File: config.mk
export PLATFORM = asap7
export DESIGN_NAME = atm_txn_driver
export DESIGN_NICKNAME = d
export VERILOG_FILES = /design/src/rtl/atm_pkg.sv /design/src/rtl/atm_phase_timer.sv /design/src/rtl/atm_txn_driver.sv
export SDC_FILE = /design/constraint.sdc
export NUM_CORES = 1
export LEC_CHECK = 0
export BUFFER_PORTS_ARGS = -buffer_cell BUFx2_ASAP7_75t_R
export CAP_MARGIN = 25
export CORE_ASPECT_RATIO = 1.4
export CORE_UTILIZATION = 47
export CORNER = WC
export DETAILED_ROUTE_END_ITERATION = 10
export PLACE_DENSITY = 0.78
export REMOVE_ABC_BUFFERS = 1
export SETUP_SLACK_MARGIN = 10.0
export SKIP_LAST_GASP = 1
export SLEW_MARGIN = 20
export SYNTH_ARGS = -nofsm -noshare
export SYNTH_HDL_FRONTEND = slang
export SYNTH_SLANG_ARGS = --single-unit
File: constraint.sdc
# times in ps, capacitances in fF
create_clock -name clk -period 755 [get_ports clk]
set_clock_uncertainty 20 [all_clocks]
set_input_delay 37.75 -clock clk [delete_from_list [all_inputs] [get_ports clk]]
set_output_delay 37.75 -clock clk [all_outputs]
set_load 1 [all_outputs]
File: src/rtl/atm_pkg.sv
// Shared definitions for the ATM terminal-side transaction driver:
// core state/operation codes, response status, driver FSM states.
package atm_pkg;

   typedef enum logic [2:0] {
      CS_IDLE       = 3'd0,
      CS_WAITING    = 3'd1,
      CS_MENU       = 3'd2,
      CS_BALANCE    = 3'd3,
      CS_WITHDRAW   = 3'd4,
      CS_DEPOSIT    = 3'd5,
      CS_CHANGE_PIN = 3'd6,
      CS_AUTH       = 3'd7
   } core_state_e;

   // Operation codes deliberately equal the core state they lead to.
   localparam logic [2:0] OP_NOP        = 3'd0;
   localparam logic [2:0] OP_BALANCE    = 3'd3;
   localparam logic [2:0] OP_WITHDRAW   = 3'd4;
   localparam logic [2:0] OP_DEPOSIT    = 3'd5;
   localparam logic [2:0] OP_CHANGE_PIN = 3'd6;

   typedef enum logic [1:0] {
      RSP_OK        = 2'd0,
      RSP_AUTH_FAIL = 2'd1,
      RSP_TIMEOUT   = 2'd2,
      RSP_BAD_OP    = 2'd3
   } rsp_status_e;

   typedef enum logic [2:0] {
      D_IDLE    = 3'd0,
      D_AUTH    = 3'd1,
      D_EXEC    = 3'd2,
      D_RELEASE = 3'd3,
      D_RESP    = 3'd4
   } drv_state_e;

   localparam logic [3:0] IDLE_ACC_DEFAULT = 4'hF;

   function automatic logic is_txn_op(input logic [2:0] op);
      return (op == OP_BALANCE) || (op == OP_WITHDRAW) ||
             (op == OP_DEPOSIT) || (op == OP_CHANGE_PIN);
   endfunction

endpackage

File: src/rtl/atm_phase_timer.sv
// Wait-phase watchdog: counts enabled cycles since the last clear and flags
// the cycle in which the count would reach TIMEOUT_CYCLES.
module atm_phase_timer #(
   parameter int unsigned TIMEOUT_CYCLES = 64
) (
   input  logic clk,
   input  logic rst,
   input  logic clr_i,
   input  logic en_i,
   output logic expired_o
);

   localparam int unsigned W = $clog2(TIMEOUT_CYCLES + 1);

   logic [W-1:0] count_q;
   logic [W-1:0] count_d;

   always_comb begin
      count_d = count_q;
      if (clr_i) begin
         count_d = '0;
      end else if (en_i && (count_q != W'(TIMEOUT_CYCLES))) begin
         count_d = count_q + W'(1);
      end
   end

   always_ff @(posedge clk or posedge rst) begin
      if (rst) begin
         count_q <= '0;
      end else begin
         count_q <= count_d;
      end
   end

   // Asserted during the TIMEOUT_CYCLES-th enabled cycle so the abort lands
   // exactly TIMEOUT_CYCLES cycles after entering the phase.
   assign expired_o = en_i && (count_q == W'(TIMEOUT_CYCLES - 1));

endmodule

File: src/rtl/atm_txn_driver.sv
// Terminal-side initiator: takes one request, walks the ATM core through
// authentication and the requested operation, and returns its result.
module atm_txn_driver
   import atm_pkg::*;
#(
   parameter int unsigned TIMEOUT_CYCLES = 64,
   parameter logic [3:0]  IDLE_ACC       = IDLE_ACC_DEFAULT
) (
   input  logic        clk,
   input  logic        rst,
   input  logic        req_valid,
   output logic        req_ready,
   input  logic [2:0]  req_op,
   input  logic [3:0]  req_acc,
   input  logic [15:0] req_pin,
   input  logic [15:0] req_new_pin,
   input  logic [31:0] req_amount,
   input  logic        req_lang,
   output logic        rsp_valid,
   input  logic        rsp_ready,
   output logic [1:0]  rsp_status,
   output logic        rsp_success,
   output logic [31:0] rsp_balance,
   output logic [2:0]  atm_operation,
   output logic [3:0]  atm_acc_num,
   output logic [15:0] atm_pin,
   output logic [15:0] atm_new_pin,
   output logic [31:0] atm_amount,
   output logic        atm_language,
   input  logic [2:0]  atm_state,
   input  logic [31:0] atm_balance,
   input  logic        atm_success
);

   drv_state_e  state_q, state_d;
   logic [2:0]  op_q, op_d;
   logic        seen_auth_q, seen_auth_d;
   logic        req_ready_q, req_ready_d;
   logic        rsp_valid_q, rsp_valid_d;
   rsp_status_e rsp_status_q, rsp_status_d;
   logic        rsp_success_q, rsp_success_d;
   logic [31:0] rsp_balance_q, rsp_balance_d;
   logic [2:0]  atm_op_q, atm_op_d;
   logic [3:0]  acc_q, acc_d;
   logic [15:0] pin_q, pin_d;
   logic [15:0] new_pin_q, new_pin_d;
   logic [31:0] amount_q, amount_d;
   logic        lang_q, lang_d;

   logic        timer_clr;
   logic        timer_en;
   logic        timer_expired;
   logic        do_timeout;

   assign timer_clr = (state_d != state_q);
   assign timer_en  = (state_q == D_AUTH) || (state_q == D_EXEC) ||
                      (state_q == D_RELEASE);

   atm_phase_timer #(
      .TIMEOUT_CYCLES(TIMEOUT_CYCLES)
   ) u_timer (
      .clk      (clk),
      .rst      (rst),
      .clr_i    (timer_clr),
      .en_i     (timer_en),
      .expired_o(timer_expired)
   );

   always_comb begin
      state_d       = state_q;
      op_d          = op_q;
      seen_auth_d   = seen_auth_q;
      rsp_status_d  = rsp_status_q;
      rsp_success_d = rsp_success_q;
      rsp_balance_d = rsp_balance_q;
      atm_op_d      = atm_op_q;
      acc_d         = acc_q;
      pin_d         = pin_q;
      new_pin_d     = new_pin_q;
      amount_d      = amount_q;
      lang_d        = lang_q;
      do_timeout    = 1'b0;

      unique case (state_q)
         D_IDLE: begin
            if (req_valid && req_ready_q) begin
               seen_auth_d   = 1'b0;
               rsp_success_d = 1'b0;
               rsp_balance_d = '0;
               if (is_txn_op(req_op)) begin
                  op_d         = req_op;
                  acc_d        = req_acc;
                  pin_d        = req_pin;
                  new_pin_d    = req_new_pin;
                  amount_d     = req_amount;
                  lang_d       = req_lang;
                  rsp_status_d = RSP_OK;
                  state_d      = D_AUTH;
               end else begin
                  rsp_status_d = RSP_BAD_OP;
                  state_d      = D_RESP;
               end
            end
         end
         D_AUTH: begin
            if (atm_state == CS_MENU) begin
               atm_op_d = op_q;
               state_d  = D_EXEC;
            end else if (seen_auth_q && (atm_state == CS_WAITING)) begin
               // Core bounced back to WAITING after checking the PIN: rejected.
               rsp_status_d = RSP_AUTH_FAIL;
               atm_op_d     = OP_NOP;
               acc_d        = IDLE_ACC;
               state_d      = D_RELEASE;
            end else begin
               if (atm_state == CS_AUTH) begin
                  seen_auth_d = 1'b1;
               end
               do_timeout = timer_expired;
            end
         end
         D_EXEC: begin
            if (atm_state == op_q) begin
               rsp_success_d = atm_success;
               rsp_balance_d = atm_balance;
               atm_op_d      = OP_NOP;
               acc_d         = IDLE_ACC;
               state_d       = D_RELEASE;
            end else begin
               do_timeout = timer_expired;
            end
         end
         D_RELEASE: begin
            if (atm_state == CS_WAITING) begin
               state_d = D_RESP;
            end else begin
               do_timeout = timer_expired;
            end
         end
         D_RESP: begin
            if (rsp_ready) begin
               state_d = D_IDLE;
            end
         end
         default: begin
            state_d = D_IDLE;
         end
      endcase

      if (do_timeout) begin
         rsp_status_d  = RSP_TIMEOUT;
         rsp_success_d = 1'b0;
         rsp_balance_d = '0;
         atm_op_d      = OP_NOP;
         acc_d         = IDLE_ACC;
         state_d       = D_RESP;
      end
   end

   // Handshake flags are registered from the next state so they line up
   // with the state they describe.
   assign req_ready_d = (state_d == D_IDLE);
   assign rsp_valid_d = (state_d == D_RESP);

   always_ff @(posedge clk or posedge rst) begin
      if (rst) begin
         state_q       <= D_IDLE;
         op_q          <= OP_NOP;
         seen_auth_q   <= 1'b0;
         req_ready_q   <= 1'b1;
         rsp_valid_q   <= 1'b0;
         rsp_status_q  <= RSP_OK;
         rsp_success_q <= 1'b0;
         rsp_balance_q <= '0;
         atm_op_q      <= OP_NOP;
         acc_q         <= IDLE_ACC;
         pin_q         <= '0;
         new_pin_q     <= '0;
         amount_q      <= '0;
         lang_q        <= 1'b0;
      end else begin
         state_q       <= state_d;
         op_q          <= op_d;
         seen_auth_q   <= seen_auth_d;
         req_ready_q   <= req_ready_d;
         rsp_valid_q   <= rsp_valid_d;
         rsp_status_q  <= rsp_status_d;
         rsp_success_q <= rsp_success_d;
         rsp_balance_q <= rsp_balance_d;
         atm_op_q      <= atm_op_d;
         acc_q         <= acc_d;
         pin_q         <= pin_d;
         new_pin_q     <= new_pin_d;
         amount_q      <= amount_d;
         lang_q        <= lang_d;
      end
   end

   assign req_ready     = req_ready_q;
   assign rsp_valid     = rsp_valid_q;
   assign rsp_status    = rsp_status_q;
   assign rsp_success   = rsp_success_q;
   assign rsp_balance   = rsp_balance_q;
   assign atm_operation = atm_op_q;
   assign atm_acc_num   = acc_q;
   assign atm_pin       = pin_q;
   assign atm_new_pin   = new_pin_q;
   assign atm_amount    = amount_q;
   assign atm_language  = lang_q;

endmodule

==> results.sh, run 1 <==
export IMPL_cts_tree="built"
export IMPL_setup_viol=0
export IMPL_place_area_um2=108
export IMPL_vias_per_cell=5.92
export IMPL_p_int_uw=601
export IMPL_synthXorXnorAreaFrac_pct=1.77
export IMPL_crit_type="flip-flop to flip-flop"
export IMPL_hold_depth=5
export IMPL_cts_setup_buffers=0
export IMPL_worstSkewPairLatency_ps=122
export IMPL_ys_ff_latch=122
export IMPL_ys_seq_area_share_pct=54.4
export IMPL_leakagePower_nw=1480
export IMPL_synth_cells=584
export IMPL_clockRootBuffer="BUFx4"
export IMPL_critical_path_endpoint_type="flip-flop"
export IMPL_switching_share_pct=34.1
export IMPL_row_count=58
export IMPL_powerDensity_nw_per_um2=6670
export IMPL_ios=221
export IMPL_switching_power_uw=311
export IMPL_grt_usage_pct=11.5
export IMPL_fin_util_pct=77.1
export IMPL_final_common_cell="BUFx2"
export IMPL_relSlewSlack_pct=32.1
export IMPL_synth_cell_type_count=37
export IMPL_vias=8128
export IMPL_synth_area_um2=85.1
export IMPL_detail_route_iter0_violations=149
export IMPL_io_buffers=220
export IMPL_async_flop_share_pct=100
export IMPL_hold_viol=0
export IMPL_initial_core_util_pct=47.9
export IMPL_synth_ff_type="DFFASRHQNx1"
export IMPL_ir_drop_v=0.00245
export IMPL_min_period_ps=653
export IMPL_worst_pin_slew_ps=217
export IMPL_synthAdderAreaFrac_pct=0
export IMPL_required_ps=823
export IMPL_htreeDepth=4
export IMPL_drv_slew=0
export IMPL_hold_class="input pin to flip-flop"
export IMPL_hpwl_um=1420
export IMPL_num_antenna_cells=0
export IMPL_seqPwrFrac_pct=30.0
export IMPL_layout_common_cells="544 x BUFx2, 122 x DFFASRHQNx1, 122 x TIEHIx1"
export IMPL_fmax_mhz=1530
export IMPL_grt_first_pass_wirelength_um=3540
export IMPL_wl_per_cell_um=1.75
export IMPL_synthSimpleGateAreaFrac_pct=18.6
export IMPL_n_fill_cell=696
export IMPL_setup_tns_ps=0
export IMPL_clock_power_share_pct=17.3
export IMPL_clkTransAtPathRegs_ps=24
export IMPL_globalplace_congestion=0.562
export IMPL_share_comb_of_total_power_pct=52.7
export IMPL_synth_warnings=1
export IMPL_die_y_um=17.9
export IMPL_fin_area_um2=137
export IMPL_grt_pass1_vias=7211
export IMPL_synth_compound_gate_area_share_pct=15.8
export IMPL_antenna_left=0
export IMPL_area_growth_pct=60.9
export IMPL_fin_crit_sh_pct=86.5
export IMPL_dieWidth_um=13.4
export IMPL_clock_sinks=122
export IMPL_rsz0062_at_grt="no"
export IMPL_synth_comb_area_leader="simple AND/OR/NAND/NOR gates"
export IMPL_die_area_um2=240
export IMPL_grt_max_degree=61
export IMPL_r2r_cells=8
export IMPL_dr_pass1_iters=4
export IMPL_critical_path_peak_fanout=33
export IMPL_drive_gt1_share_pct=62.2
export IMPL_status="finished, final reports clean"
export IMPL_setup_ws_ps=102
export IMPL_fp_coreArea_um2=178
export IMPL_drcViolationCount=0
export IMPL_clockBufferDepth=2
export IMPL_power_uw=914
export IMPL_cts_hold_buf=213
export IMPL_dp_slack_ps=136
export IMPL_worstPathArrival_ps=721
export IMPL_nets=1356
export IMPL_drt_total_wl_um=2410
export IMPL_cp_start_kind="flip-flop"
export IMPL_cap_violations=0
export IMPL_grt_overflow_total=0
export IMPL_syn_avg_cell_area_um2=0.146
export IMPL_cts_buffers=17
state kept, by name, indices dropped and copies added, names as in the netlist:
signal / count
rsp_status: 2
u_timer.count_q: 7
atm_operation: 3
op_q: 3
rsp_valid: 1
rsp_balance: 32
rsp_success: 1
atm_pin: 16
atm_amount: 32
req_ready: 1
atm_acc_num: 4
state_q: 2
atm_new_pin: 16
atm_language: 1
seen_auth_q: 1
critical path: stages (launching register included):
cell	delay (ps)
DFFASRHQNx1	148
INVx5	37
OR4x1	62
AND4x2	34
OAI21x1	69
AND2x2	122
AND3x1	59
BUFx2	31
AO21x2	24
cell families after synthesis:
family / Yosys count
compound gates: 132
xor+xnor: 9
buf+inv: 150
flops: 122
other cells: 1
simple gates: 170
power by group through the flow:
stage / sequential (mW) / combinational [mW] / clock (mW)
2_1_floorplan: 0.274 / 0.284 / 0
3_3_place_gp: 0.275 / 0.397 / 0
3_5_place_dp: 0.276 / 0.400 / 0
4_1_cts: 0.273 / 0.460 / 0.159
5_1_grt: 0.277 / 0.503 / 0.164
6_report: 0.274 / 0.481 / 0.158
layer usage:
| layer | global-route usage, % | vias up | wire [µm] |
|---|---|---|---|
| M1 | - | 3027 | - |
| M2 | 23.6 | 4226 | 724 |
| M3 | 24.8 | 748 | 1250 |
| M4 | 4.11 | 127 | 320 |
| M5 | 3.64 | 0 | 112 |
| M6 | 0 | 0 | 0 |
| M7 | 0 | - | 0 |
synthesized netlist by cell type, types with 2 or more instances:
library cell,count,area [µm²]
OA211x2,2,0.233
AND4x2,5,0.583
XNOR2x2,3,0.481
XOR2x1,3,0.525
OAI21x1,4,0.467
AO21x1,18,1.57
AO21x2,31,3.16
AND2x2,9,0.787
INVx1,119,5.21
DFFASRHQNx1,122,46.2
OR3x1,15,1.31
OR4x1,4,0.408
BUFx3,3,0.262
BUFx2,21,1.53
NOR2x1,4,0.350
OA21x2,72,7.35
OR2x2,68,5.95
NAND2x1,14,1.22
AND2x4,2,0.292
BUFx6f,4,0.583
NOR3x1,4,0.642
AND3x1,39,3.41
XOR2x2,2,0.321
AND4x1,3,0.306
layout make-up:
class	count	area, µm²	share of cell area (%)
tap	116	3.38	2.47
clock buffer	19	3.65	2.66
clock inverter	13	1.78	1.30
multi-input combinational	311	30.8	22.5
inverter	121	5.41	3.95
tie	122	5.34	3.90
sequential	122	46.2	33.8
timing repair buffer	549	40.3	29.5
through the flow:
| step | cells | hold WS [ps] |
|---|---|---|
| after global placement | 1019 | 58.0 |
| after detailed placement | 1019 | 58.2 |
| final | 1373 | 7.58 |
| after CTS | 1264 | -59.7 |
| after global routing | 1373 | 1.02 |
| after floorplan | 676 | 32.6 |
path summary, 6_finish.rpt:
| kind | from | to | slack, ps |
|---|---|---|---|
| min in group asynchronous | rst | req_ready | 28 |
| max in group asynchronous | rst | atm_acc_num[1] | 539 |
| min reg2reg | atm_operation[0] | atm_operation[0] | 82 |
| max reg2reg | state_q[1] | rsp_balance[10] | 102 |
| max | state_q[1] | rsp_balance[10] | 102 |
| min | req_amount[16] | atm_amount[16] | 8 |
No activity file was read; power rests on OpenSTA's default activity.
==> run 2, diff against run 1 <==
--- a/config.mk
+++ b/config.mk
@@ -9,8 +9,9 @@
 export CAP_MARGIN = 25
 export CORE_ASPECT_RATIO = 1.4
-export CORE_UTILIZATION = 47
+export CORE_UTILIZATION = 35
 export CORNER = WC
 export DETAILED_ROUTE_END_ITERATION = 10
-export PLACE_DENSITY = 0.78
+export GPL_ROUTABILITY_DRIVEN = 0
+export PLACE_DENSITY = 0.62
 export REMOVE_ABC_BUFFERS = 1
 export SETUP_SLACK_MARGIN = 10.0
--- a/constraint.sdc
+++ b/constraint.sdc
@@ -4,3 +4,3 @@
 set_input_delay 37.75 -clock clk [delete_from_list [all_inputs] [get_ports clk]]
 set_output_delay 37.75 -clock clk [all_outputs]
-set_load 1 [all_outputs]
+set_load 5 [all_outputs]
==> run 2 against run 1 <==
  * Via count down 3.3%
  * Register-to-register slack improved by 8 ps
  * Global-route usage down 2.7 points
  * Critical endpoint is now rsp_success
==> results.sh, run 2 (synthesized netlist as in run 1, its figures left out) <==
export IMPL_cts_buffers=17
export IMPL_hold_class="input pin to flip-flop"
export IMPL_area_growth_pct=63.8
export IMPL_hold_end="atm_amount[9]"
export IMPL_num_antenna_cells=0
export IMPL_hold_depth=5
export IMPL_cts_setup_buffers=0
export IMPL_clockBufferDepth=2
export IMPL_relSlewSlack_pct=28.7
export IMPL_setup_ws_ps=109
export IMPL_critical_path_peak_fanout=33
export IMPL_die_y_um=20.4
export IMPL_worst_pin_slew_ps=228
export IMPL_rsz0062_at_grt="no"
export IMPL_detail_route_iter0_violations=135
export IMPL_drv_slew=0
export IMPL_setup_tns_ps=0
export IMPL_antenna_left=0
export IMPL_setup_viol=0
export IMPL_clkTransAtPathRegs_ps=21
export IMPL_cap_violations=0
export IMPL_timing_rr_end="rsp_success"
export IMPL_worstPathArrival_ps=715
export IMPL_htreeDepth=4
export IMPL_regToRegSetupSlack_ps=109
export IMPL_initial_core_util_pct=35.3
export IMPL_leakagePower_nw=1520
export IMPL_cts_tree="built"
export IMPL_status="finished, final reports clean"
export IMPL_grt_usage_pct=8.78
export IMPL_grt_overflow_total=0
export IMPL_grt_pass1_vias=7285
export IMPL_critical_path_endpoint_type="flip-flop"
export IMPL_grt_first_pass_wirelength_um=3470
export IMPL_dr_pass1_iters=4
export IMPL_required_ps=824
export IMPL_fin_crit_sh_pct=85.5
export IMPL_worstSkewPairLatency_ps=124
export IMPL_dp_slack_ps=143
export IMPL_r2r_start="state_q[1]"
export IMPL_clockRootBuffer="BUFx4"
export IMPL_n_fill_cell=1245
export IMPL_io_buffers=220
export IMPL_die_area_um2=310
export IMPL_fmax_mhz=1550
export IMPL_min_period_ps=646
export IMPL_vias_per_cell=5.54
export IMPL_place_area_um2=108
export IMPL_clock_sinks=122
export IMPL_hold_path_startpoint="req_amount[9]"
export IMPL_ios=221
export IMPL_vias=7856
export IMPL_hpwl_um=1450
export IMPL_nets=1381
export IMPL_drt_total_wl_um=2300
export IMPL_hold_viol=0
export IMPL_ir_drop_v=0.00193
export IMPL_wl_per_cell_um=1.62
export IMPL_drive_gt1_share_pct=62.9
export IMPL_grt_max_degree=72
export IMPL_row_count=68
export IMPL_crit_type="flip-flop to flip-flop"
export IMPL_final_common_cell="BUFx2"
export IMPL_powerDensity_nw_per_um2=7320
export IMPL_fin_area_um2=139
export IMPL_fin_util_pct=57.8
export IMPL_layout_common_cells="571 x BUFx2, 122 x DFFASRHQNx1, 122 x TIEHIx1"
export IMPL_fp_coreArea_um2=241
export IMPL_hold_ws_ps=7.67
export IMPL_r2r_cells=8
export IMPL_cp_start_kind="flip-flop"
export IMPL_dieWidth_um=15.2
export IMPL_cts_hold_buf=216
export IMPL_drcViolationCount=0
==> run 2: area by class of cell <==
type | instances | area [µm²] | area share [%]
Tie cell | 122 | 5.34 | 3.83
Clock inverter | 7 | 0.627 | 0.450
Multi-Input combinational cell | 311 | 30.8 | 22.1
Timing Repair Buffer | 574 | 42.4 | 30.4
Sequential cell | 122 | 46.2 | 33.2
Clock buffer | 25 | 4.61 | 3.31
Tap cell | 136 | 3.97 | 2.85
Inverter | 121 | 5.41 | 3.88
==> run 2: how the worst max path moves through the flow <==
stage / start / endpoint / depth (start not counted)
after floorplan: rst / atm_acc_num[0] / 1
after global placement: state_q[1] / rsp_balance[0] / 7
after detailed placement: state_q[1] / rsp_balance[22] / 7
after CTS: state_q[1] / rsp_balance[6] / 8
after global routing: state_q[1] / rsp_balance[12] / 8
final: state_q[1] / rsp_success / 8
==> run 2: worst max-delay path, stage by stage, from the launching register on <==
cell,delay (ps)
DFFASRHQNx1,147
INVx5,36
OR4x1,61
AND4x2,33
OAI21x1,67
AND2x2,124
AND3x1,59
BUFx2,29
AO21x2,23
==> run 2: metrics by stage <==
step                std cells  total power, mW
floorplan                 676            0.662
global placement         1039            0.779
detailed placement       1039            0.781
CTS                      1287             1.01
global route             1418             1.06
finish                   1418             1.02
==> run 2: layer usage <==
layer | share of wire, % | track usage, % | wire [µm] | vias to the layer above
M1 | - | - | - | 3079
M2 | 33 | 17.2 | 764 | 4160
M3 | 52 | 19.0 | 1200 | 482
M4 | 9.5 | 3.25 | 219 | 135
M5 | 5.2 | 3.33 | 119 | 0
M6 | 0 | 0 | 0 | 0
M7 | 0 | 0 | 0 | -
==> run 2: where the power goes <==
part,switching [mW],internal [mW],total (mW)
Combinational,0.310,0.272,0.584
Clock,0.0626,0.101,0.164
Sequential,0.0273,0.245,0.273
==> run 3, diff against run 2 <==
Settings changed: CORE_ASPECT_RATIO 1.4 to not set.
==> run 3 against run 2 <==
  * Clock power fell by 6%
  * Hold slack worse by 0.10 ps
  * Sequential share of layout area up 0.65 points
  * Setup slack worse by 0.20 ps
  * Core utilization down 0.74 points
  * Die area decreased by 0.28%
  * Routed wire length shrank 0.91%
  * Via count fell by 1.6%
  * Total power fell by 1.4%
  * Critical path type unchanged
  * Critical endpoint is now rsp_balance[17]
==> results.sh, run 3 (synthesized netlist as in run 1, its figures left out) <==
export IMPL_status="finished, final reports clean"
export IMPL_grt_usage_pct=8.66
export IMPL_powerDensity_nw_per_um2=7360
export IMPL_clockBufferDepth=2
export IMPL_cts_hold_buf=212
export IMPL_setup_viol=0
export IMPL_dieWidth_um=17.6
export IMPL_hpwl_um=1490
export IMPL_num_antenna_cells=0
export IMPL_drcViolationCount=0
export IMPL_required_ps=823
export IMPL_layout_common_cells="548 x BUFx2, 122 x DFFASRHQNx1, 122 x TIEHIx1"
export IMPL_worstPathArrival_ps=713
export IMPL_drv_slew=0
export IMPL_area_growth_pct=60.6
export IMPL_dp_cells=1018
export IMPL_rsz0062_at_grt="no"
export IMPL_initial_core_util_pct=35.5
export IMPL_cap_violations=0
export IMPL_hold_class="input pin to flip-flop"
export IMPL_htreeDepth=4
export IMPL_grt_overflow_total=0
export IMPL_clock_sinks=122
export IMPL_power_mw=1.01
export IMPL_hold_end="atm_pin[1]"
export IMPL_crit_chain="INVx5 > OR4x1 > AND4x2 > OAI21x1 > AND2x2 > AND3x1 > BUFx2 > AO21x2"
export IMPL_hold_viol=0
export IMPL_r2r_start="state_q[1]"
export IMPL_regToRegSetupSlack_ps=109
export IMPL_ios=221
export IMPL_grt_first_pass_wirelength_um=3440
export IMPL_hold_depth=5
export IMPL_crit_type="flip-flop to flip-flop"
export IMPL_cp_start_kind="flip-flop"
export IMPL_row_count=57
export IMPL_die_area_um2=309
export IMPL_critical_path_peak_fanout=33
export IMPL_timing_rr_end="rsp_balance[17]"
export IMPL_fmax_mhz=1550
export IMPL_critical_path_endpoint_type="flip-flop"
export IMPL_clkTransAtPathRegs_ps=23
export IMPL_fin_crit_sh_pct=85.5
export IMPL_ir_drop_v=0.00367
export IMPL_critPathSlowestCell="DFFASRHQNx1"
export IMPL_clockRootBuffer="BUFx4"
export IMPL_drive_gt1_share_pct=62.3
export IMPL_cts_setup_buffers=0
export IMPL_r2r_cells=8
export IMPL_fp_coreArea_um2=239
export IMPL_vias_per_cell=5.63
export IMPL_hold_path_startpoint="req_pin[1]"
export IMPL_dr_pass1_iters=4
export IMPL_detail_route_iter0_violations=107
export IMPL_die_y_um=17.6
export IMPL_cts_buffers=17
export IMPL_drt_total_wl_um=2280
export IMPL_slowest_delay_ps=144
export IMPL_n_fill_cell=1221
export IMPL_hold_ws_ps=7.57
export IMPL_io_buffers=220
export IMPL_worstSkewPairLatency_ps=122
export IMPL_relSlewSlack_pct=40.3
export IMPL_antenna_left=0
export IMPL_dp_slack_ps=148
export IMPL_cts_tree="built"
export IMPL_final_common_cell="BUFx2"
export IMPL_wl_per_cell_um=1.66
export IMPL_grt_max_degree=60
export IMPL_setup_ws_ps=109
export IMPL_vias=7727
export IMPL_grt_pass1_vias=7036
export IMPL_stdcell_count=1373
export IMPL_worst_pin_slew_ps=191
export IMPL_leakagePower_nw=1480
export IMPL_min_period_ps=646
export IMPL_nets=1359
-- run 3: cell types whose count changed in the layout (fill, tap and decap cells not counted), sizes merged --
cell     before  now
BUF         599  571
INV         128  132
CKINVDC       0    1
-- run 3: worst max-delay path by stage --
stage	slack, ps	end	depth (start not counted)	from
floorplan	-56	atm_acc_num[0]	1	rst
CTS	121	rsp_balance[8]	8	state_q[1]
finish	109	rsp_balance[17]	8	state_q[1]
detailed placement	148	rsp_balance[9]	7	state_q[1]
global placement	151	rsp_balance[27]	7	state_q[1]
global route	90	rsp_balance[17]	8	state_q[1]
-- run 3: layout make-up --
class / count / area, µm² / share of cell area (%)
clock buffers: 19 / 3.75 / 2.74
clock inverters: 12 / 1.31 / 0.960
inverters: 121 / 5.41 / 3.96
multi-input cells: 311 / 30.8 / 22.5
flip-flops and latches: 122 / 46.2 / 33.8
well taps: 114 / 3.32 / 2.43
tie cells: 122 / 5.34 / 3.90
repair buffers: 552 / 40.5 / 29.6
-- run 3: through the flow --
step | util, % | area, µm² | setup TNS, ps
2_1_floorplan | - | 87.7 | -280
3_3_place_gp | 45.1 | 108 | 0
3_5_place_dp | 45.1 | 108 | 0
4_1_cts | 53.7 | 128 | 0
5_1_grt | 57.1 | 137 | 0
6_report | 57.1 | 137 | 0
-- run 3: routing by layer --
| layer | routed length, µm | global-route usage, % | up-vias |
|---|---|---|---|
| M7 | 0 | 0 | - |
| M6 | 0 | 0 | 0 |
| M5 | 127 | 2.87 | 0 |
| M4 | 229 | 3.07 | 156 |
| M3 | 1140 | 17.7 | 529 |
| M2 | 781 | 18.8 | 4007 |
| M1 | - | - | 3035 |
-- run 3: power by group --
| part | internal [mW] | switching (mW) |
|---|---|---|
| clock | 0.0875 | 0.0669 |
| combinational | 0.270 | 0.308 |
| sequential | 0.245 | 0.0268 |
-- run 3: critical path, delay by kind of cell (launching register included) --
family                 cells  cell delay [ps]
AND/OR/NAND/NOR            4              279
flip-flops                 1              144
AO/OA/AOI/OAI              2               90
buffers and inverters      2               64
